Note: the PDK is modified. The flow below ran on ASAP7 with modified .lib files, in which the cells' delays, pin capacitances and power were randomly rescaled. The results are therefore not those of the original ASAP7. The other PDK files (.lef, .gds, wire RC) are unchanged.

[src/rtl/seletor_estado_botoes.sv]
// Debounced N-button selector producing the display controller's estado code.
// Define SYNC_QUADRO_EN to apply state changes only on frame_fim pulses.
module seletor_estado_botoes #(
    parameter int N_BOTOES        = 4,
    parameter int ESTADO_W        = 4,
    parameter int DEBOUNCE_CICLOS = 250000,
    parameter int MODO            = 0,
    parameter int TIMEOUT_CICLOS  = 0
) (
    input  logic                clk,
    input  logic                rst,
    input  logic [N_BOTOES-1:0] botoes,
    input  logic                frame_fim,
    output logic [ESTADO_W-1:0] estado,
    output logic                estado_mudou,
    output logic [N_BOTOES-1:0] botao_evento
);
    localparam int CNT_W = $clog2(DEBOUNCE_CICLOS + 1);
    localparam logic [CNT_W-1:0] CNT_MAX = CNT_W'(DEBOUNCE_CICLOS - 1);
    localparam int TMO_W = (TIMEOUT_CICLOS > 0) ? $clog2(TIMEOUT_CICLOS + 1) : 1;
    localparam logic [TMO_W-1:0] TMO_MAX = TMO_W'((TIMEOUT_CICLOS > 0) ? TIMEOUT_CICLOS - 1 : 0);
    localparam bit TMO_EN = (MODO == 1) && (TIMEOUT_CICLOS > 0);

    logic [N_BOTOES-1:0] sync1, sync2, deb, deb_d, subida;
    logic [CNT_W-1:0]    deb_cnt [N_BOTOES];
    logic [TMO_W-1:0]    tmo_cnt;
    logic [ESTADO_W-1:0] req, req_next, held_code, evt_code;
    logic                evt_any, tmo_fim, aplicar;

    // NOTE: sequential state uses <= so every flop samples pre-edge values;
    // with = the two synchroniser stages would collapse into one.
    always_ff @(posedge clk) begin
        if (rst) begin
            sync1        <= '0;
            sync2        <= '0;
            deb          <= '0;
            deb_d        <= '0;
            botao_evento <= '0;
            // NOTE: the counter array is a handful of flops, not RAM, so it is
            // cleared on reset like any other state.
            for (int i = 0; i < N_BOTOES; i++) deb_cnt[i] <= '0;
        end else begin
            sync1        <= botoes;
            sync2        <= sync1;
            deb_d        <= deb;
            botao_evento <= subida;
            for (int i = 0; i < N_BOTOES; i++) begin
                if (sync2[i] == deb[i]) begin
                    deb_cnt[i] <= '0;
                end else if (deb_cnt[i] == CNT_MAX) begin
                    deb[i]     <= ~deb[i];
                    deb_cnt[i] <= '0;
                end else begin
                    deb_cnt[i] <= deb_cnt[i] + 1'b1;
                end
            end
        end
    end

    assign subida  = deb & ~deb_d;
    assign evt_any = |subida;

    // Scan from the top so the lowest index is written last and wins.
    // NOTE: every always_comb output gets a default first, otherwise paths
    // that skip an assignment infer latches.
    always_comb begin
        held_code = '0;
        evt_code  = '0;
        for (int i = N_BOTOES - 1; i >= 0; i--) begin
            if (deb[i])    held_code = ESTADO_W'(i + 1);
            if (subida[i]) evt_code  = ESTADO_W'(i + 1);
        end
    end

    assign tmo_fim = TMO_EN && (req != '0) && (tmo_cnt == TMO_MAX);

    always_comb begin
        req_next = req;
        if (MODO == 0)    req_next = held_code;
        else if (evt_any) req_next = (req == evt_code) ? '0 : evt_code;
        else if (tmo_fim) req_next = '0;
    end

    always_ff @(posedge clk) begin
        if (rst || !TMO_EN || evt_any || (req == '0) || tmo_fim) tmo_cnt <= '0;
        else                                                     tmo_cnt <= tmo_cnt + 1'b1;
    end

`ifdef SYNC_QUADRO_EN
    assign aplicar = frame_fim && (req != estado);
`else
    logic unused_frame_fim;
    assign unused_frame_fim = frame_fim;
    assign aplicar = (req != estado);
`endif

    always_ff @(posedge clk) begin
        if (rst) begin
            req          <= '0;
            estado       <= '0;
            estado_mudou <= 1'b0;
        end else begin
            req          <= req_next;
            estado_mudou <= 1'b0;
            if (aplicar) begin
                estado       <= req;
                estado_mudou <= 1'b1;
            end
        end
    end
endmodule
[config.mk]
export PLATFORM = asap7
export DESIGN_NAME = seletor_estado_botoes
export DESIGN_NICKNAME = d
export VERILOG_FILES = /design/src/rtl/seletor_estado_botoes.sv
export SDC_FILE = /design/constraint.sdc
export NUM_CORES = 1
export LEC_CHECK = 0
export BC_NLDM_LIB_FILES = /design/modified/asap7sc7p5t_AO_RVT_FF_nldm_211120.lib /design/modified/asap7sc7p5t_INVBUF_RVT_FF_nldm_220122.lib /design/modified/asap7sc7p5t_OA_RVT_FF_nldm_211120.lib /design/modified/asap7sc7p5t_SIMPLE_RVT_FF_nldm_211120.lib /design/modified/asap7sc7p5t_SEQ_RVT_FF_nldm_220123.lib
export BUFFER_PORTS_ARGS = -buffer_cell BUFx2_ASAP7_75t_R
export CORE_ASPECT_RATIO = 0.75
export CORE_UTILIZATION = 65
export CORNER = BC
export DETAILED_ROUTE_END_ITERATION = 16
export PLACE_DENSITY = 0.93
export SYNTH_ARGS = -nofsm -noshare
export SYNTH_HDL_FRONTEND = slang
export SYNTH_SLANG_ARGS = --single-unit
[constraint.sdc]
# times in ps, capacitances in fF
create_clock -name clk -period 480 [get_ports clk]
set_input_delay 48 -clock clk [delete_from_list [all_inputs] [get_ports clk]]
set_output_delay 48 -clock clk [all_outputs]
set_load 1 [all_outputs]
[asap7_excerpts/config.mk]
# Excerpt of asap7/config.mk
# The design's config.mk overrides what is set with ?=.
export DONT_USE_CELLS          = *x1p*_ASAP7* *xp*_ASAP7*
export DONT_USE_CELLS          += SDF* ICG*
export MIN_ROUTING_LAYER       ?= M2
export MIN_CLK_ROUTING_LAYER   ?= M4
export MAX_ROUTING_LAYER       ?= M7
[asap7_excerpts/tech.lef]
# Excerpt of asap7/lef/asap7_tech_1x_201209.lef
LAYER M1
  TYPE ROUTING ;
  DIRECTION VERTICAL ;
  PITCH 0.036 ;
  WIDTH 0.018 ;
END M1
LAYER M2
  TYPE ROUTING ;
  DIRECTION HORIZONTAL ;
  WIDTH 0.018 ;
  PITCH 0.045 0.036 ;
END M2
LAYER M3
  TYPE ROUTING ;
  DIRECTION VERTICAL ;
  PITCH 0.036 ;
  WIDTH 0.018 ;
END M3
LAYER M4
  TYPE ROUTING ;
  DIRECTION HORIZONTAL ;
  PITCH 0.048 ;
  WIDTH 0.024 ;
END M4
LAYER M5
  TYPE ROUTING ;
  DIRECTION VERTICAL ;
  PITCH 0.048 ;
  WIDTH 0.024 ;
END M5
LAYER M6
  TYPE ROUTING ;
  DIRECTION HORIZONTAL ;
  PITCH 0.064 ;
  WIDTH 0.032 ;
END M6
LAYER M7
  TYPE ROUTING ;
  DIRECTION VERTICAL ;
  PITCH 0.064 ;
  WIDTH 0.032 ;
  TYPE ROUTING ;
  DIRECTION VERTICAL ;
END M7
# Excerpt of asap7/lef/asap7sc7p5t_28_R_1x_220121a.lef
SITE asap7sc7p5t
  CLASS CORE ;
  SIZE 0.054 BY 0.270 ;
END asap7sc7p5t
[asap7_excerpts/setRC.tcl]
# Excerpt of asap7/setRC.tcl
# kohm/um and fF/um, for estimates until the routed wires are extracted.
set_layer_rc -layer M2 -resistance 4.62311E-02 -capacitance 1.84542E-01
set_layer_rc -layer M3 -resistance 3.63251E-02 -capacitance 1.53955E-01
set_layer_rc -layer M4 -resistance 2.03083E-02 -capacitance 1.89434E-01
set_layer_rc -layer M5 -resistance 1.93005E-02 -capacitance 1.71593E-01
set_layer_rc -layer M6 -resistance 1.18619E-02 -capacitance 1.76146E-01
set_layer_rc -layer M7 -resistance 1.25311E-02 -capacitance 1.47030E-01
set_wire_rc -signal -resistance 3.23151E-02 -capacitance 1.73323E-01
set_wire_rc -clock -resistance 5.13971E-02 -capacitance 1.44549E-01
[asap7_excerpts/modified/cells.lib]
/* modified .lib (not the original values) */
/* An excerpt, not the whole library; the values are the modified ones that the flow read. Cells:
   for some kinds of gate, the type with the most instances after synthesis of the first run. It
   also covers part of the worst setup path after synthesis of the first run. Delay tables are given
   for some arcs of that path, cut to the rows and columns near its slews and loads. Of an arc's
   conditions, only those that set its delay on the path are kept. The other tables are samples, cut
   to their first index points. All files have the units and conditions of the first. Everything
   else is left out. */
/* /design/modified/asap7sc7p5t_AO_RVT_FF_nldm_211120.lib (modified) */
library (asap7sc7p5t_AO_RVT_FF_nldm_211120) {
  delay_model : table_lookup;
  capacitive_load_unit (1,ff);
  leakage_power_unit : "1pW";
  time_unit : "1ps";
  voltage_unit : "1V";
  nom_voltage : 0.77;
  lu_table_template (delay_template_7x7_x1) {
    variable_1 : input_net_transition;
    variable_2 : total_output_net_capacitance;
  }
  cell (AO31x2_ASAP7_75t_R) {
    area : 0.23328;
    leakage_power () {
      value : 259.371;
    }
    pin (Y) {
      direction : output;
      function : "(A1 * A2 * A3) + (B)";
      timing () {
        related_pin : "A1";
        timing_sense : positive_unate;
        timing_type : combinational;
        cell_rise (delay_template_7x7_x1) {
          index_1 ("5, 10, 20");
          index_2 ("1.44, 2.88, 5.76");
          values ( \
            "14.7499, 17.2006, 21.4089", \
            "16.0909, 18.5421, 22.6896", \
            "18.4731, 20.9264, 25.1353" \
          );
        }
      }
    }
    pin (A1) {
      direction : input;
      capacitance : 1.21188;
    }
    pin (A2) {
      direction : input;
      capacitance : 1.13452;
    }
    pin (A3) {
      direction : input;
      capacitance : 1.12465;
    }
    pin (B) {
      direction : input;
      capacitance : 0.976052;
    }
  }
}
/* /design/modified/asap7sc7p5t_INVBUF_RVT_FF_nldm_220122.lib (modified) */
library (asap7sc7p5t_INVBUF_RVT_FF_nldm_211120) {
  lu_table_template (delay_template_7x7_x1) {
    variable_1 : input_net_transition;
    variable_2 : total_output_net_capacitance;
  }
  cell (BUFx2_ASAP7_75t_R) {
    area : 0.0729;
    leakage_power () {
      value : 140.905;
    }
    pin (Y) {
      direction : output;
      function : "A";
    }
    pin (A) {
      direction : input;
      capacitance : 0.54819;
    }
  }
  cell (BUFx6f_ASAP7_75t_R) {
    area : 0.1458;
    pin (Y) {
      direction : output;
      function : "A";
      timing () {
        related_pin : "A";
        timing_sense : positive_unate;
        timing_type : combinational;
        cell_fall (delay_template_7x7_x1) {
          index_1 ("5, 10, 20");
          index_2 ("2.88, 5.76");
          values ( \
            "14.5776, 16.6163", \
            "16.7064, 18.7301", \
            "20.5508, 22.6059" \
          );
        }
      }
    }
    pin (A) {
      direction : input;
      capacitance : 1.2665;
    }
  }
  cell (INVx1_ASAP7_75t_R) {
    area : 0.04374;
    leakage_power () {
      value : 44.6842;
    }
    pin (Y) {
      direction : output;
      function : "!A";
      timing () {
        related_pin : "A";
        timing_sense : negative_unate;
        timing_type : combinational;
        cell_rise (delay_template_7x7_x1) {
          index_1 ("5, 10");
          index_2 ("0.72, 1.44");
          values ( \
            "6.43508, 8.88193", \
            "8.26634, 10.9655" \
          );
        }
      }
    }
    pin (A) {
      direction : input;
      capacitance : 0.656367;
    }
  }
}
/* /design/modified/asap7sc7p5t_OA_RVT_FF_nldm_211120.lib (modified) */
library (asap7sc7p5t_OA_RVT_FF_nldm_211120) {
  lu_table_template (delay_template_7x7_x1) {
    variable_1 : input_net_transition;
    variable_2 : total_output_net_capacitance;
  }
  power_lut_template (power_template_7x7_x1) {
    variable_1 : input_transition_time;
    variable_2 : total_output_net_capacitance;
  }
  cell (OA211x2_ASAP7_75t_R) {
    area : 0.11664;
    pin (Y) {
      direction : output;
      function : "(A1 * B * C) + (A2 * B * C)";
      timing () {
        related_pin : "B";
        timing_sense : positive_unate;
        timing_type : combinational;
        when : "(A1 * A2 * C)";
        cell_fall (delay_template_7x7_x1) {
          index_1 ("10, 20, 40");
          index_2 ("1.44, 2.88");
          values ( \
            "31.7708, 35.1352", \
            "35.4302, 38.7994", \
            "43.5735, 46.9049" \
          );
        }
      }
    }
    pin (A1) {
      direction : input;
      capacitance : 0.367993;
    }
    pin (A2) {
      direction : input;
      capacitance : 0.387885;
    }
    pin (B) {
      direction : input;
      capacitance : 0.297172;
    }
    pin (C) {
      direction : input;
      capacitance : 0.304137;
    }
  }
  cell (OAI21x1_ASAP7_75t_R) {
    area : 0.11664;
    leakage_power () {
      value : 102.564;
    }
    pin (Y) {
      direction : output;
      function : "(!A1 * !A2) + (!B)";
      internal_power () {
        related_pin : "B";
        when : "(!A1 * A2)";
        rise_power (power_template_7x7_x1) {
          index_1 ("5, 10");
          index_2 ("0.72, 1.44");
          values ( \
            "0.443848, 0.45243", \
            "0.433566, 0.438744" \
          );
        }
      }
    }
    pin (A1) {
      direction : input;
      capacitance : 0.842663;
    }
    pin (A2) {
      direction : input;
      capacitance : 0.733666;
    }
    pin (B) {
      direction : input;
      capacitance : 0.937645;
    }
  }
}
/* /design/modified/asap7sc7p5t_SIMPLE_RVT_FF_nldm_211120.lib (modified) */
library (asap7sc7p5t_SIMPLE_RVT_FF_nldm_250407) {
  lu_table_template (delay_template_7x7) {
    variable_1 : input_net_transition;
    variable_2 : total_output_net_capacitance;
  }
  power_lut_template (power_template_7x7) {
    variable_1 : input_transition_time;
    variable_2 : total_output_net_capacitance;
  }
  cell (AND3x1_ASAP7_75t_R) {
    area : 0.08748;
    cell_leakage_power : 124.451;
    leakage_power () {
      value : 124.451;
    }
    pin (Y) {
      direction : output;
      function : "(A * B * C)";
      timing () {
        related_pin : "A";
        timing_sense : positive_unate;
        timing_type : combinational;
        cell_rise (delay_template_7x7) {
          index_1 ("5, 10");
          index_2 ("0.72, 1.44");
          values ( \
            "14.912, 17.3356", \
            "16.1008, 18.5109" \
          );
        }
      }
      internal_power () {
        related_pin : "C";
        rise_power (power_template_7x7) {
          index_1 ("5, 10, 20");
          index_2 ("0.72, 1.44");
          values ( \
            "0.409201, 0.420314", \
            "0.397135, 0.408128", \
            "0.38594, 0.393132" \
          );
        }
      }
    }
    pin (A) {
      direction : input;
      capacitance : 0.555324;
    }
    pin (B) {
      direction : input;
      capacitance : 0.52058;
    }
    pin (C) {
      direction : input;
      capacitance : 0.548604;
    }
  }
  cell (NAND2x1_ASAP7_75t_R) {
    area : 0.08748;
    cell_leakage_power : 80.3251;
    leakage_power () {
      value : 80.3251;
    }
    pin (Y) {
      direction : output;
      function : "(!A) + (!B)";
      timing () {
        related_pin : "A";
        timing_sense : negative_unate;
        timing_type : combinational;
        cell_rise (delay_template_7x7) {
          index_1 ("5, 10, 20");
          index_2 ("0.72, 1.44");
          values ( \
            "7.91004, 9.95234", \
            "9.58186, 11.6364", \
            "12.5402, 14.9847" \
          );
        }
      }
    }
    pin (A) {
      direction : input;
      capacitance : 1.08977;
    }
    pin (B) {
      direction : input;
      capacitance : 1.09136;
    }
  }
  cell (NOR2x1_ASAP7_75t_R) {
    area : 0.08748;
    cell_leakage_power : 84.4061;
    leakage_power () {
      value : 84.4061;
    }
    pin (Y) {
      direction : output;
      function : "(!A * !B)";
      timing () {
        related_pin : "A";
        timing_sense : negative_unate;
        timing_type : combinational;
        cell_rise (delay_template_7x7) {
          index_1 ("5, 10, 20");
          index_2 ("0.72, 1.44, 2.88");
          values ( \
            "6.38392, 8.16131, 11.6376", \
            "7.53061, 9.36473, 12.8585", \
            "9.00791, 11.1947, 15.0768" \
          );
        }
      }
    }
    pin (A) {
      direction : input;
      capacitance : 0.926024;
    }
    pin (B) {
      direction : input;
      capacitance : 0.938561;
    }
  }
  cell (OR3x1_ASAP7_75t_R) {
    area : 0.08748;
    cell_leakage_power : 162.359;
    leakage_power () {
      value : 162.359;
    }
    pin (Y) {
      direction : output;
      function : "(A) + (B) + (C)";
    }
    pin (A) {
      direction : input;
      capacitance : 0.581789;
    }
    pin (B) {
      direction : input;
      capacitance : 0.545736;
    }
    pin (C) {
      direction : input;
      capacitance : 0.575179;
    }
  }
  cell (OR4x1_ASAP7_75t_R) {
    area : 0.10206;
    pin (Y) {
      direction : output;
      function : "(A) + (B) + (C) + (D)";
      timing () {
        related_pin : "B";
        timing_sense : positive_unate;
        timing_type : combinational;
        cell_fall (delay_template_7x7) {
          index_1 ("10, 20, 40");
          index_2 ("0.72, 1.44");
          values ( \
            "38.7567, 43.2712", \
            "42.1171, 46.6204", \
            "48.1615, 52.8399" \
          );
        }
      }
      timing () {
        related_pin : "C";
        timing_sense : positive_unate;
        timing_type : combinational;
        cell_fall (delay_template_7x7) {
          index_1 ("10, 20, 40, 80");
          index_2 ("1.44, 2.88, 5.76");
          values ( \
            "45.1744, 52.5686, 65.0065", \
            "47.9429, 55.3376, 67.7799", \
            "52.784, 60.2714, 72.846", \
            "60.1987, 67.9286, 80.7624" \
          );
        }
      }
    }
    pin (A) {
      direction : input;
      capacitance : 0.584668;
    }
    pin (B) {
      direction : input;
      capacitance : 0.546144;
    }
    pin (C) {
      direction : input;
      capacitance : 0.544977;
    }
    pin (D) {
      direction : input;
      capacitance : 0.561094;
    }
  }
  cell (OR4x2_ASAP7_75t_R) {
    area : 0.11664;
    pin (Y) {
      direction : output;
      function : "(A) + (B) + (C) + (D)";
      timing () {
        related_pin : "A";
        timing_sense : positive_unate;
        timing_type : combinational;
        cell_fall (delay_template_7x7) {
          index_1 ("20, 40");
          index_2 ("2.88, 5.76, 11.52");
          values ( \
            "54.6712, 62.9104, 76.3871", \
            "63.5153, 71.6941, 85.1818" \
          );
        }
      }
    }
    pin (A) {
      direction : input;
      capacitance : 0.584688;
    }
    pin (B) {
      direction : input;
      capacitance : 0.546433;
    }
    pin (C) {
      direction : input;
      capacitance : 0.544398;
    }
    pin (D) {
      direction : input;
      capacitance : 0.560446;
    }
  }
  cell (TIELOx1_ASAP7_75t_R) {
    area : 0.04374;
    cell_leakage_power : 3.16843;
    leakage_power () {
      value : 3.16843;
    }
    pin (L) {
      direction : output;
      function : "0";
    }
  }
  cell (XOR2x2_ASAP7_75t_R) {
    area : 0.16038;
    cell_leakage_power : 268.124;
    leakage_power () {
      value : 268.124;
    }
    pin (Y) {
      direction : output;
      function : "(A * !B) + (!A * B)";
      timing () {
        related_pin : "A";
        timing_sense : non_unate;
        timing_type : combinational;
        cell_rise (delay_template_7x7) {
          index_1 ("5, 10, 20");
          index_2 ("1.44, 2.88, 5.76");
          values ( \
            "30.0428, 33.4051, 39.1287", \
            "31.9511, 35.3188, 41.0413", \
            "35.27, 38.6405, 44.3666" \
          );
        }
      }
    }
    pin (A) {
      direction : input;
      capacitance : 1.00578;
    }
    pin (B) {
      direction : input;
      capacitance : 1.09256;
    }
  }
}
/* /design/modified/asap7sc7p5t_SEQ_RVT_FF_nldm_220123.lib (modified) */
library (asap7sc7p5t_SEQ_RVT_FF_nldm_220123) {
  lu_table_template (delay_template_7x7) {
    variable_1 : input_net_transition;
    variable_2 : total_output_net_capacitance;
  }
  power_lut_template (passive_power_template_7x1) {
    variable_1 : input_transition_time;
  }
  cell (DFFHQNx1_ASAP7_75t_R) {
    area : 0.2916;
    leakage_power () {
      value : 308.931;
    }
    pin (QN) {
      direction : output;
      function : "IQN";
      timing () {
        related_pin : "CLK";
        timing_sense : non_unate;
        timing_type : rising_edge;
        cell_fall (delay_template_7x7) {
          index_1 ("5, 10");
          index_2 ("1.44, 2.88, 5.76");
          values ( \
            "36.8627, 42.8125, 51.9383", \
            "38.4366, 44.3879, 53.5126" \
          );
        }
      }
    }
    pin (CLK) {
      direction : input;
      capacitance : 0.490689;
      internal_power () {
        when : "(!D * !QN)";
        fall_power (passive_power_template_7x1) {
          index_1 ("5, 10");
          values ( \
            "0.737237, 0.731286" \
          );
        }
      }
    }
    pin (D) {
      direction : input;
      capacitance : 0.584069;
    }
    ff (IQN,IQNN) {
      clocked_on : "CLK";
      next_state : "!D";
    }
  }
}
Results with the modified .lib:
---- The excerpt's cells in the synthesized netlist of the first run ----
cells by type
  cell type         number  total area (um2)
  DFFHQNx1          99      28.868
  INVx1             43      1.881
  AND3x1            34      2.974
  OR3x1             29      2.537
  OR4x1             27      2.756
  BUFx2             23      1.677
  OAI21x1           22      2.566
  NAND2x1           22      1.925
  NOR2x1            22      1.925
  XOR2x2            16      2.566
  OA211x2           9       1.050
  AO31x2            6       1.400
  OR4x2             2       0.233
  BUFx6f            1       0.146
  TIELOx1           1       0.044
  other types (14)  99      11.314
  total             455     63.860

---- Cell delays on the worst setup path before layout of the first run ----
No wires, ideal clock.
launch
  path type ............................... flip-flop to flip-flop
  clock arrival at the launching flip-flop .. 0.0 ps
arc by arc
  cell type  timing arc  edge in and out  input transition (ps)  fanout  load (fF)  arc delay (ps)
  DFFHQNx1   CLK->QN     rise->fall       0.0                    6       4.06       45.0
  OR4x2      A->Y        fall->fall       31.2                   7       4.97       65.6
  OR4x1      C->Y        fall->fall       33.6                   3       2.43       56.4
  OR4x1      B->Y        fall->fall       29.7                   1       0.29       42.3
  OA211x2    B->Y        fall->fall       12.5                   1       1.26       32.3
  BUFx6f     A->Y        fall->fall       12.7                   1       0.58       16.1
at the end point
  arrival ................................. 257.6 ps
  data required time ...................... 474.0 ps
  setup slack ............................. 216.3 ps

Results with the modified .lib:
==> metrics.cfg, run 1 <==
[status]
outcome=finished clean

[die]
die_w_um=13.45
core-area_sq_um=95.37
die_h_um=10.58
initial_core_util=0.6696
rows=31
ios=16
dieArea_sq_um=142.3

[worst_setup_path]
required_ps=533
critPathMaxFanout=12
endpoint_kind=flop
worstPathCellList=OR4x1 -> OR3x1 -> XOR2x2 -> AND3x1
crit_path_start=deb_cnt[3][1]
worst_r2r_endpoint=deb_cnt[3][12]
path_class=flop to flop
r2r_setup_slack_ps=193
cpMaxStageDelayCell=OR3x1
crit_arrival_ps=340
reg2reg_depth=4
cp-endpoint=deb_cnt[3][12]
max_stage_delay_ps=86
crit-reg2reg-launch=deb_cnt[3][1]
worstSetupStartpointType=flop

[clocking]
post-cts-setup-buffers=0
clock_sinks=99
cts_max_level=3
cts_max_path_buffers=2
cts_tree=built
clkTransAtPathRegs_ps=24
clockRootBuffer=BUFx4
clkLatencyLatePin_ps=60
cts_made_buffers=9

[place]
pre_cts_slack_ps=190.0
hpwlAfterDp_um=652
gp_congestion=0.5085
io_buffers=13
place_inst=505

[logic_synthesis]
syn_area_sq_um=63.86
synth_ff_type=DFFHQNx1
ys_seq_area_frac=0.4521
async_flop_share=0
yosysMostFrequentCell=DFFHQNx1
syn_avg_cell_area_sq_um=0.1404
ys_ff_latch=99
synth-simple-area-share=0.3162
yosysTopAreaCellShare=0.4521
synth_xor_area_frac=0.05776
yosys_warnings=1
synth_nets=462
synth_area_leaders=DFFHQNx1, AND3x1, OR4x1
synth_comb_area_leader=simple AND/OR/NAND/NOR gates
synth_adder_area_share=0
netlist_instances=455
synth_common_cells=DFFHQNx1, INVx1, AND3x1, OR3x1, OR4x1
synth-compound-area-share=0.1139
synth_cell_types=29
yosysTopAreaCell=DFFHQNx1

[timing]
fin_ws_ps=193.0
slew_headroom=0.5702
rsz0062_at_grt=no
min_period_ps=287.0
period_share=0.5979
finalSetupViolations=0
fmax_ghz=3.485
tns_ps=0
fin_skew_ps=3.642
drv_slew=0
finalHoldViolCount=0
worst_slew_pin_slew_ps=137.5

[final_layout]
instances_no_fill=523
final_util=0.6981
num_antenna_cells=0
synthToLayoutAreaGrowth_pct=4.247
post_route_cells_drive_above_1_share=0.2321
nets=465

[pwr]
p_int_w=0.0003900
pwr-share-comb=0.019
power_w=0.0004885
power.switching_w=0.00009846
p_leak_nw=72.40
pwr-share-seq=0.643
pwr-share-clk=0.338
vdd_drop_max_mv=2.212
netSwitchingFraction=0.2016
powerDensity_mw_per_mm2=7338

[routing]
drc_errors=0
vias_per_cell=7.402
vias=3871
ant_nets=0
wl_per_cell_um=1.738
wirelength_um=909
drtPass1Iterations=4
drt_iter0_markers=92

[run]
cap_violations=0

[global_routing]
grt_max_degree=26
first_global_vias=3657
grt_pass1_wl_um=1562
grt-ovfl-total=0
grt_use_total=0.08269

[hold_path]
hold_class=primary input to flop

## how the worst min path moves through the flow
stage	from	endpoint	slack, ps	depth (start not counted)
floorplan	sync1[0]	sync2[0]	32	1
global placement	sync1[3]	sync2[3]	32	1
detailed placement	sync1[3]	sync2[3]	32	1
CTS	rst	sync2[2]	12	2
global route	botoes[0]	sync1[0]	10	3
finish	rst	sync2[2]	13	2
## cell usage in the layout (no fill, tap or decap), types with 6 or more instances in the layout
| master | instances |
|---|---|
| AND2x2 | 18 |
| NAND2x1 | 22 |
| OR2x2 | 13 |
| AND4x1 | 19 |
| OR3x1 | 29 |
| XNOR2x2 | 7 |
| NOR3x1 | 8 |
| OR4x1 | 27 |
| DFFHQNx1 | 99 |
| OR5x1 | 8 |
| XOR2x2 | 16 |
| INVx1 | 43 |
| AO31x2 | 6 |
| BUFx4 | 9 |
| OAI21x1 | 22 |
| OA211x2 | 9 |
| AND3x1 | 34 |
| NOR2x1 | 22 |
| AND5x1 | 7 |
| AO21x1 | 6 |
| BUFx2 | 17 |
## worst max-delay path: cells and delay by family, from the launching register on
| family | cells | cell delay, ps |
|---|---|---|
| xor+xnor | 1 | 49 |
| flops | 1 | 50 |
| simple gates | 3 | 178 |
## state kept, by name, summed over array words and instances, names as in the netlist
| register | flops |
|---|---|
| sync1 | 4 |
| sync2 | 4 |
| req | 3 |
| botao_evento | 4 |
| deb_cnt | 72 |
| deb_d | 4 |
| estado | 3 |
| deb | 4 |
| estado_mudou | 1 |
## area by class of cell
type / count / area (sq um)
Clock buffer: 13 / 1.502
Clock inverter: 1 / 0.07290
Fill cell: 455 / 28.80
Inverter: 43 / 1.881
Multi-Input combinational cell: 287 / 31.16
Sequential cell: 99 / 28.87
Tap cell: 62 / 1.808
Tie cell: 1 / 0.04374
Timing Repair Buffer: 17 / 1.239
## routing by layer
metal / global-route usage / part of all wire / wire length [um]
M2: 0.2004 / 0.42 / 382
M3: 0.1585 / 0.48 / 439
M4: 0.02750 / 0.084 / 76
M5: 0.01649 / 0.012 / 11
M6: 0 / 0 / 0
M7: 0 / 0 / 0
## cells by family (layout without fill, tap and decap cells)
| family | Yosys count | after routing |
|---|---|---|
| simple gates | 210 | 210 |
| compound gates | 54 | 54 |
| other cells | 1 | 1 |
| xor+xnor | 23 | 23 |
| buf+inv | 68 | 74 |
| flops | 99 | 99 |
## power groups by stage
stage / logic, W / registers (W) / clock network [W]
CTS: 0.00000920 / 0.000314 / 0.000167
floorplan: 0.00000744 / 0.000327 / 0
finish: 0.00000918 / 0.000314 / 0.000165
global placement: 0.00000837 / 0.000327 / 0
detailed placement: 0.00000847 / 0.000327 / 0
global route: 0.00000963 / 0.000314 / 0.000175
## through the flow
| stage | hold slack [ps] | instance area, sq um |
|---|---|---|
| finish | 12.60 | 66.57 |
| global route | 10.37 | 66.57 |
| CTS | 11.73 | 66.57 |
| detailed placement | 32.39 | 64.71 |
| global placement | 32.22 | 64.71 |
| floorplan | 32.14 | 63.86 |
## timing repair
item / in CTS / in global routing
hold endpoints to repair: 4 / 0
resized for setup: 0 / 0
hold buffers: 4 / 0
(Power assumes the default switching activity.)
==> inputs of run 2 (changes only) <==
--- a/config.mk
+++ b/config.mk
@@ -8,10 +8,10 @@
 export BC_NLDM_LIB_FILES = /design/modified/asap7sc7p5t_AO_RVT_FF_nldm_211120.lib /design/modified/asap7sc7p5t_INVBUF_RVT_FF_nldm_220122.lib /design/modified/asap7sc7p5t_OA_RVT_FF_nldm_211120.lib /design/modified/asap7sc7p5t_SIMPLE_RVT_FF_nldm_211120.lib /design/modified/asap7sc7p5t_SEQ_RVT_FF_nldm_220123.lib
 export BUFFER_PORTS_ARGS = -buffer_cell BUFx2_ASAP7_75t_R
 export CORE_ASPECT_RATIO = 0.75
-export CORE_UTILIZATION = 65
+export CORE_UTILIZATION = 61
 export CORNER = BC
 export DETAILED_ROUTE_END_ITERATION = 16
-export PLACE_DENSITY = 0.93
+export PLACE_DENSITY = 0.89
 export SYNTH_ARGS = -nofsm -noshare
 export SYNTH_HDL_FRONTEND = slang
 export SYNTH_SLANG_ARGS = --single-unit
==> constraint.sdc (replaced) <==
# times in ps, capacitances in fF
create_clock -name clk -period 295 [get_ports clk]
set_input_delay 29.5 -clock clk [delete_from_list [all_inputs] [get_ports clk]]
set_output_delay 29.5 -clock clk [all_outputs]
set_load 1 [all_outputs]
Results with the modified .lib:
==> metrics.cfg, run 2 (synthesis results as in run 1) <==
[status]
outcome=finished clean  ; unchanged

[clocking]
cts_max_level=3  ; unchanged
cts_tree=built  ; unchanged
clockRootBuffer=BUFx4  ; unchanged
clock_sinks=99  ; unchanged
cts_made_buffers=9  ; unchanged
clkLatencyLatePin_ps=63  ; was 60 ps
clkTransAtPathRegs_ps=26  ; was 24 ps
cts_max_path_buffers=2  ; unchanged
cts.repair.resized=0  ; unchanged

[timing]
period_share=0.8989  ; was 0.5979
worst_slew_pin_slew_ps=109.0  ; was 137.5 ps
finalSetupViolations=0  ; unchanged
tns_ps=0  ; unchanged
fin_skew_ps=4.396  ; was 3.642 ps
fmax_ghz=3.771  ; was 3.485 GHz
whs_ps=3.165  ; was 12.60 ps
min_period_ps=265.2  ; was 287.0 ps
finalHoldViolCount=0  ; unchanged
rsz0062_at_grt=no  ; unchanged
drv_slew=0  ; unchanged
slew_headroom=0.6593  ; was 0.5702

[routing]
wl_per_cell_um=1.662  ; was 1.738 um
drtPass1Iterations=4  ; unchanged
drc_errors=0  ; unchanged
ant_nets=0  ; unchanged
wirelength_um=891  ; was 909 um
vias_per_cell=7.299  ; was 7.402
vias=3912  ; was 3871
drt_iter0_markers=85  ; was 92

[die]
core-area_sq_um=101.7  ; was 95.37 sq um
die_h_um=10.86  ; was 10.58 um
dieArea_sq_um=150.0  ; was 142.3 sq um
ios=16  ; unchanged
initial_core_util=0.6279  ; was 0.6696
rows=32  ; was 31
die_w_um=13.81  ; was 13.45 um

[hold_path]
hold_class=primary input to flop  ; unchanged

[global_routing]
use_m3=0.1426  ; was 0.1585
first_global_vias=3621  ; was 3657
grt-ovfl-total=0  ; unchanged
busiest_layer=M2  ; unchanged
grt_pass1_wl_um=1544  ; was 1562 um
grt_use_m2=0.1826  ; was 0.2004
grt_use_total=0.07579  ; was 0.08269
grt_util_m4=0.02384  ; was 0.02750
grt_max_degree=17  ; was 26

[worst_setup_path]
required_ps=355  ; was 533 ps
crit_arrival_ps=326  ; was 340 ps
critPathMaxFanout=14  ; was 12
path_class=flop to flop  ; unchanged
worstSetupStartpointType=flop  ; unchanged
endpoint_kind=flop  ; unchanged

[place]
hpwlAfterDp_um=641.2  ; was 652 um
gp_congestion=0.5410  ; was 0.5085
io_buffers=13  ; unchanged

[final_layout]
most-common-layout-cells=DFFHQNx1, INVx1, AND3x1, OR3x1, OR4x1  ; unchanged
synthToLayoutAreaGrowth_pct=5.891  ; was 4.247%
post_route_cells_drive_above_1_share=0.2500  ; was 0.2321
num_antenna_cells=0  ; unchanged
largest_reg_flops=72  ; unchanged
regMostFlops=deb_cnt  ; unchanged
layout_commonest_cell=DFFHQNx1  ; unchanged
nets=474  ; was 465

[pwr]
powerDensity_mw_per_mm2=12160  ; was 7338 mW/mm^2
p_leak_nw=74.01  ; was 72.40 nW
vdd_drop_max_mv=3.611  ; was 2.212 mV

[run]
cap_violations=0  ; unchanged

-- run 2: cell types whose count changed in the layout (fill, tap and decap cells not counted) --
cell | before | now
BUFx12 | 1 | 2
BUFx2 | 17 | 22
BUFx3 | 0 | 5
BUFx4f | 3 | 0
INVx3 | 1 | 2
INVx6 | 0 | 2
-- run 2: power by group --
group	internal [W]	switching [W]	total, W	leakage [nW]
clock network	0.000127	0.000167	0.000294	2.32
logic	0.00000820	0.00000855	0.0000168	38.3
registers	0.000509	0.00000196	0.000511	33.4
-- run 2: area by class of cell --
| class | instances | area [sq um] |
|---|---|---|
| inverters | 43 | 1.881 |
| clock buffers | 12 | 1.458 |
| multi-input cells | 287 | 31.16 |
| clock inverters | 4 | 0.3791 |
| well taps | 64 | 1.866 |
| fillers | 474 | 34.09 |
| tie cells | 1 | 0.04374 |
| repair buffers | 26 | 1.968 |
| flip-flops and latches | 99 | 28.87 |
-- run 2: repair_timing --
action                                  4_1_cts  5_1_grt
endpoints found under the setup margin        0        0
hold buffers                                  8        0
setup buffers                                 0        0
endpoints found under the hold margin         4        0
-- run 2: layer usage --
layer  routed length, um  up-vias
M1                     -     1610
M2                   380     2129
M3                   431      160
M4                    63       13
M5                    15        0
M6                     0        0
M7                     0        -
-- run 2: worst paths after layout --
kind / from / endpoint / slack, ps / cells past startpoint
worst max-delay path: deb_cnt[1][0] / deb_cnt[1][13] / 30 / 4
worst min-delay path: rst / sync2[0] / 3 / 3
worst max register to register: deb_cnt[1][0] / deb_cnt[1][13] / 30 / 4
worst min register to register: sync1[0] / sync2[0] / 31 / 1
-- run 2: worst max-delay path, stage by stage (launching register included) --
cell	delay [ps]
DFFHQNx1	54
OR4x2	69
OR4x1	59
OA31x2	38
OA211x2	42
-- run 2: through the flow --
stage	cell area, sq um	std cells	utilization	power [W]	setup WS, ps
after global placement	65.20	512	0.6411	0.0005462	31.19
after detailed placement	65.20	512	0.6411	0.0005465	27.64
after CTS	67.62	536	0.6649	0.0008249	30.91
after floorplan	63.86	455	-	0.0005438	31.35
final	67.62	536	0.6649	0.0008224	29.82
after global routing	67.62	536	0.6649	0.0008394	24.05
==> inputs of run 3 (changes only) <==
--- a/config.mk
+++ b/config.mk
@@ -8,10 +8,10 @@
 export BC_NLDM_LIB_FILES = /design/modified/asap7sc7p5t_AO_RVT_FF_nldm_211120.lib /design/modified/asap7sc7p5t_INVBUF_RVT_FF_nldm_220122.lib /design/modified/asap7sc7p5t_OA_RVT_FF_nldm_211120.lib /design/modified/asap7sc7p5t_SIMPLE_RVT_FF_nldm_211120.lib /design/modified/asap7sc7p5t_SEQ_RVT_FF_nldm_220123.lib
 export BUFFER_PORTS_ARGS = -buffer_cell BUFx2_ASAP7_75t_R
 export CORE_ASPECT_RATIO = 0.75
-export CORE_UTILIZATION = 61
+export CORE_UTILIZATION = 56
 export CORNER = BC
 export DETAILED_ROUTE_END_ITERATION = 16
-export PLACE_DENSITY = 0.89
+export PLACE_DENSITY = 0.86
 export SYNTH_ARGS = -nofsm -noshare
 export SYNTH_HDL_FRONTEND = slang
 export SYNTH_SLANG_ARGS = --single-unit
==> constraint.sdc (replaced) <==
# times in ps, capacitances in fF
create_clock -name clk -period 210 [get_ports clk]
set_input_delay 21 -clock clk [delete_from_list [all_inputs] [get_ports clk]]
set_output_delay 21 -clock clk [all_outputs]
set_load 1 [all_outputs]
Results with the modified .lib:
==> metrics.cfg, run 3 (synthesis results as in run 1) <==
[worst_setup_path]
path_common_cell=OR4x1
required_ps=270  ; was 355 ps
worstPathCellList=OR4x2 -> OR4x1 -> OR4x1 -> OA211x2  ; was OR4x2 -> OR4x1 -> OA31x2 -> OA211x2
reg2reg_depth=4  ; unchanged
cpMaxStageDelayCell=OR4x2  ; unchanged
worstSetupStartpointType=flop  ; unchanged
critPathTopFamily=simple AND/OR/NAND/NOR gates  ; unchanged
path_class=flop to flop  ; unchanged
crit_arrival_ps=300  ; was 326 ps
critPathMaxFanout=4  ; was 14
crit_cells=4  ; unchanged
worst-path-buf-inv=0  ; unchanged
max_stage_delay_ps=59  ; was 69 ps
endpoint_kind=flop  ; unchanged

[global_routing]
grt_max_degree=17  ; unchanged
use_m3=0.1856  ; was 0.1426
grt_use_m2=0.1969  ; was 0.1826
grt_use_total=0.08740  ; was 0.07579
grt-ovfl-total=0  ; unchanged
grt_util_m4=0.02349  ; was 0.02384
busiest_layer=M2  ; unchanged
grt_pass1_wl_um=1869  ; was 1544 um
first_global_vias=4302  ; was 3621

[final_layout]
synthToLayoutAreaGrowth_pct=22.74  ; was 5.891%
fin_area_sq_um=78.38  ; was 67.62 sq um
layout_commonest_cell=BUFx3  ; was DFFHQNx1
largest_reg_flops=72  ; unchanged
post_route_cells_drive_above_1_share=0.4017  ; was 0.2500
most-common-layout-cells=BUFx3, DFFHQNx1, INVx1, AND3x1, BUFx2  ; was DFFHQNx1, INVx1, AND3x1, OR3x1, OR4x1
num_antenna_cells=0  ; unchanged
fillers=469  ; was 474
regMostFlops=deb_cnt  ; unchanged
nets=587  ; was 474

[timing]
finalSetupViolations=53  ; was 0
fin_skew_ps=4.551  ; was 4.396 ps
finalHoldViolCount=0  ; unchanged
whs_ps=8.288  ; was 3.165 ps
fmax_ghz=4.167  ; was 3.771 GHz
rsz0062_at_grt=yes  ; was no
worst_slew_pin_slew_ps=47.04  ; was 109.0 ps
min_period_ps=240.0  ; was 265.2 ps
drv_slew=0  ; unchanged
fin_ws_ps=-30.01  ; was 29.82 ps
period_share=1.143  ; was 0.8989
slew_headroom=0.8530  ; was 0.6593

[hold_path]
hold_depth=4  ; was 3
hold_class=primary input to flop  ; unchanged

[clocking]
cts_made_buffers=9  ; unchanged
cts_tree=built  ; unchanged
clockRootBuffer=BUFx4  ; unchanged
cts_max_path_buffers=2  ; unchanged
cts_max_level=3  ; unchanged
clock_sinks=99  ; unchanged
clkTransAtPathRegs_ps=27  ; was 26 ps
clkLatencyLatePin_ps=63  ; about the same

[place]
io_buffers=13  ; unchanged
hpwlAfterDp_um=776.3  ; was 641.2 um
gp_congestion=0.5218  ; was 0.5410
pre_cts_slack_ps=-26.64  ; was 27.64 ps
dpl_cell_area_sq_um=72.86  ; was 65.20 sq um

[die]
ios=16  ; unchanged
core-area_sq_um=109.2  ; was 101.7 sq um
initial_core_util=0.5847  ; was 0.6279
rows=33  ; was 32
die_w_um=14.33  ; was 13.81 um
dieArea_sq_um=161.2  ; was 150.0 sq um
die_h_um=11.25  ; was 10.86 um

[pwr]
p_leak_nw=103.1  ; was 74.01 nW
vdd_drop_max_mv=5.450  ; was 3.611 mV
powerDensity_mw_per_mm2=14880  ; was 12160 mW/mm^2

[routing]
ant_nets=0  ; unchanged
wirelength_um=1135  ; was 891 um
drt_iter0_markers=85  ; unchanged
drc_errors=0  ; unchanged
vias=4502  ; was 3912
drtPass1Iterations=3  ; was 4
wl_per_cell_um=1.743  ; was 1.662 um
vias_per_cell=6.916  ; was 7.299

[status]
violations=setup timing
outcome=finished with violations  ; was finished clean

[run]
cap_violations=0  ; unchanged

-- run 3: cell types whose count changed in the layout (fill, tap and decap cells not counted), moves of 2 or more --
cell,change
BUFx3,+98
BUFx6f,+9
BUFx2,+6
AND2x2,-3
AND2x4,+3
BUFx12,-2
INVx3,-2
OR3x1,-2
OR3x2,+2
OR4x1,-2
OR4x2,+2
-- run 3: worst register-to-register path, stage by stage (launching register included) --
cell	delay (ps)
DFFHQNx1	43
OR4x2	59
OR4x1	58
OR4x1	45
OA211x2	32
-- run 3: layout make-up --
type,count,area [sq um],area share
Clock buffer,13,1.502,0.01916
Clock inverter,3,0.3353,0.004278
Inverter,43,1.881,0.02400
Multi-Input combinational cell,288,31.61,0.4033
Sequential cell,99,28.87,0.3683
Tap cell,66,1.925,0.02455
Tie cell,1,0.04374,0.0005580
Timing Repair Buffer,138,12.22,0.1559
-- run 3: what timing repair did --
item,4_1_cts,5_1_grt
cloned,2,0
endpoints found under the hold margin,18,2
pin swaps,26,20
setup buffers,17,5
gates resized for setup,9,2
hold buffers,11,2
endpoints found under the setup margin,49,53
-- run 3: path summary, 6_finish.rpt --
kind | endpoint | slack [ps] | start
setup / recovery | deb[1] | -30 | deb_cnt[1][2]
hold / removal | sync2[1] | 8 | rst
setup reg to reg | deb[1] | -30 | deb_cnt[1][2]
hold reg to reg | sync2[0] | 31 | sync1[0]
-- run 3: stage by stage --
step	utilization	instances	total power [W]	setup TNS, ps
4_1_cts	0.7107	644	0.001166	-495.7
5_1_grt	0.7177	651	0.001187	-876.7
3_3_place_gp	0.6671	598	0.0007702	-561.7
3_5_place_dp	0.6671	598	0.0007707	-737.7
2_1_floorplan	-	455	0.0007645	-1075
6_report	0.7177	651	0.001166	-623.5
-- run 3: power by group --
| part | internal (W) | total, W | switching (W) |
|---|---|---|---|
| combinational | 0.0000170 | 0.0000319 | 0.0000148 |
| clock | 0.000174 | 0.000417 | 0.000243 |
| sequential | 0.000716 | 0.000717 | 0.00000185 |
| total | 0.000906 | 0.00117 | 0.000260 |
-- run 3: per-layer routing --
metal / share of wire / wire length, um
M7: 0 / 0
M6: 0 / 0
M2: 0.40 / 456
M4: 0.068 / 77
M5: 0.012 / 14
M3: 0.52 / 587
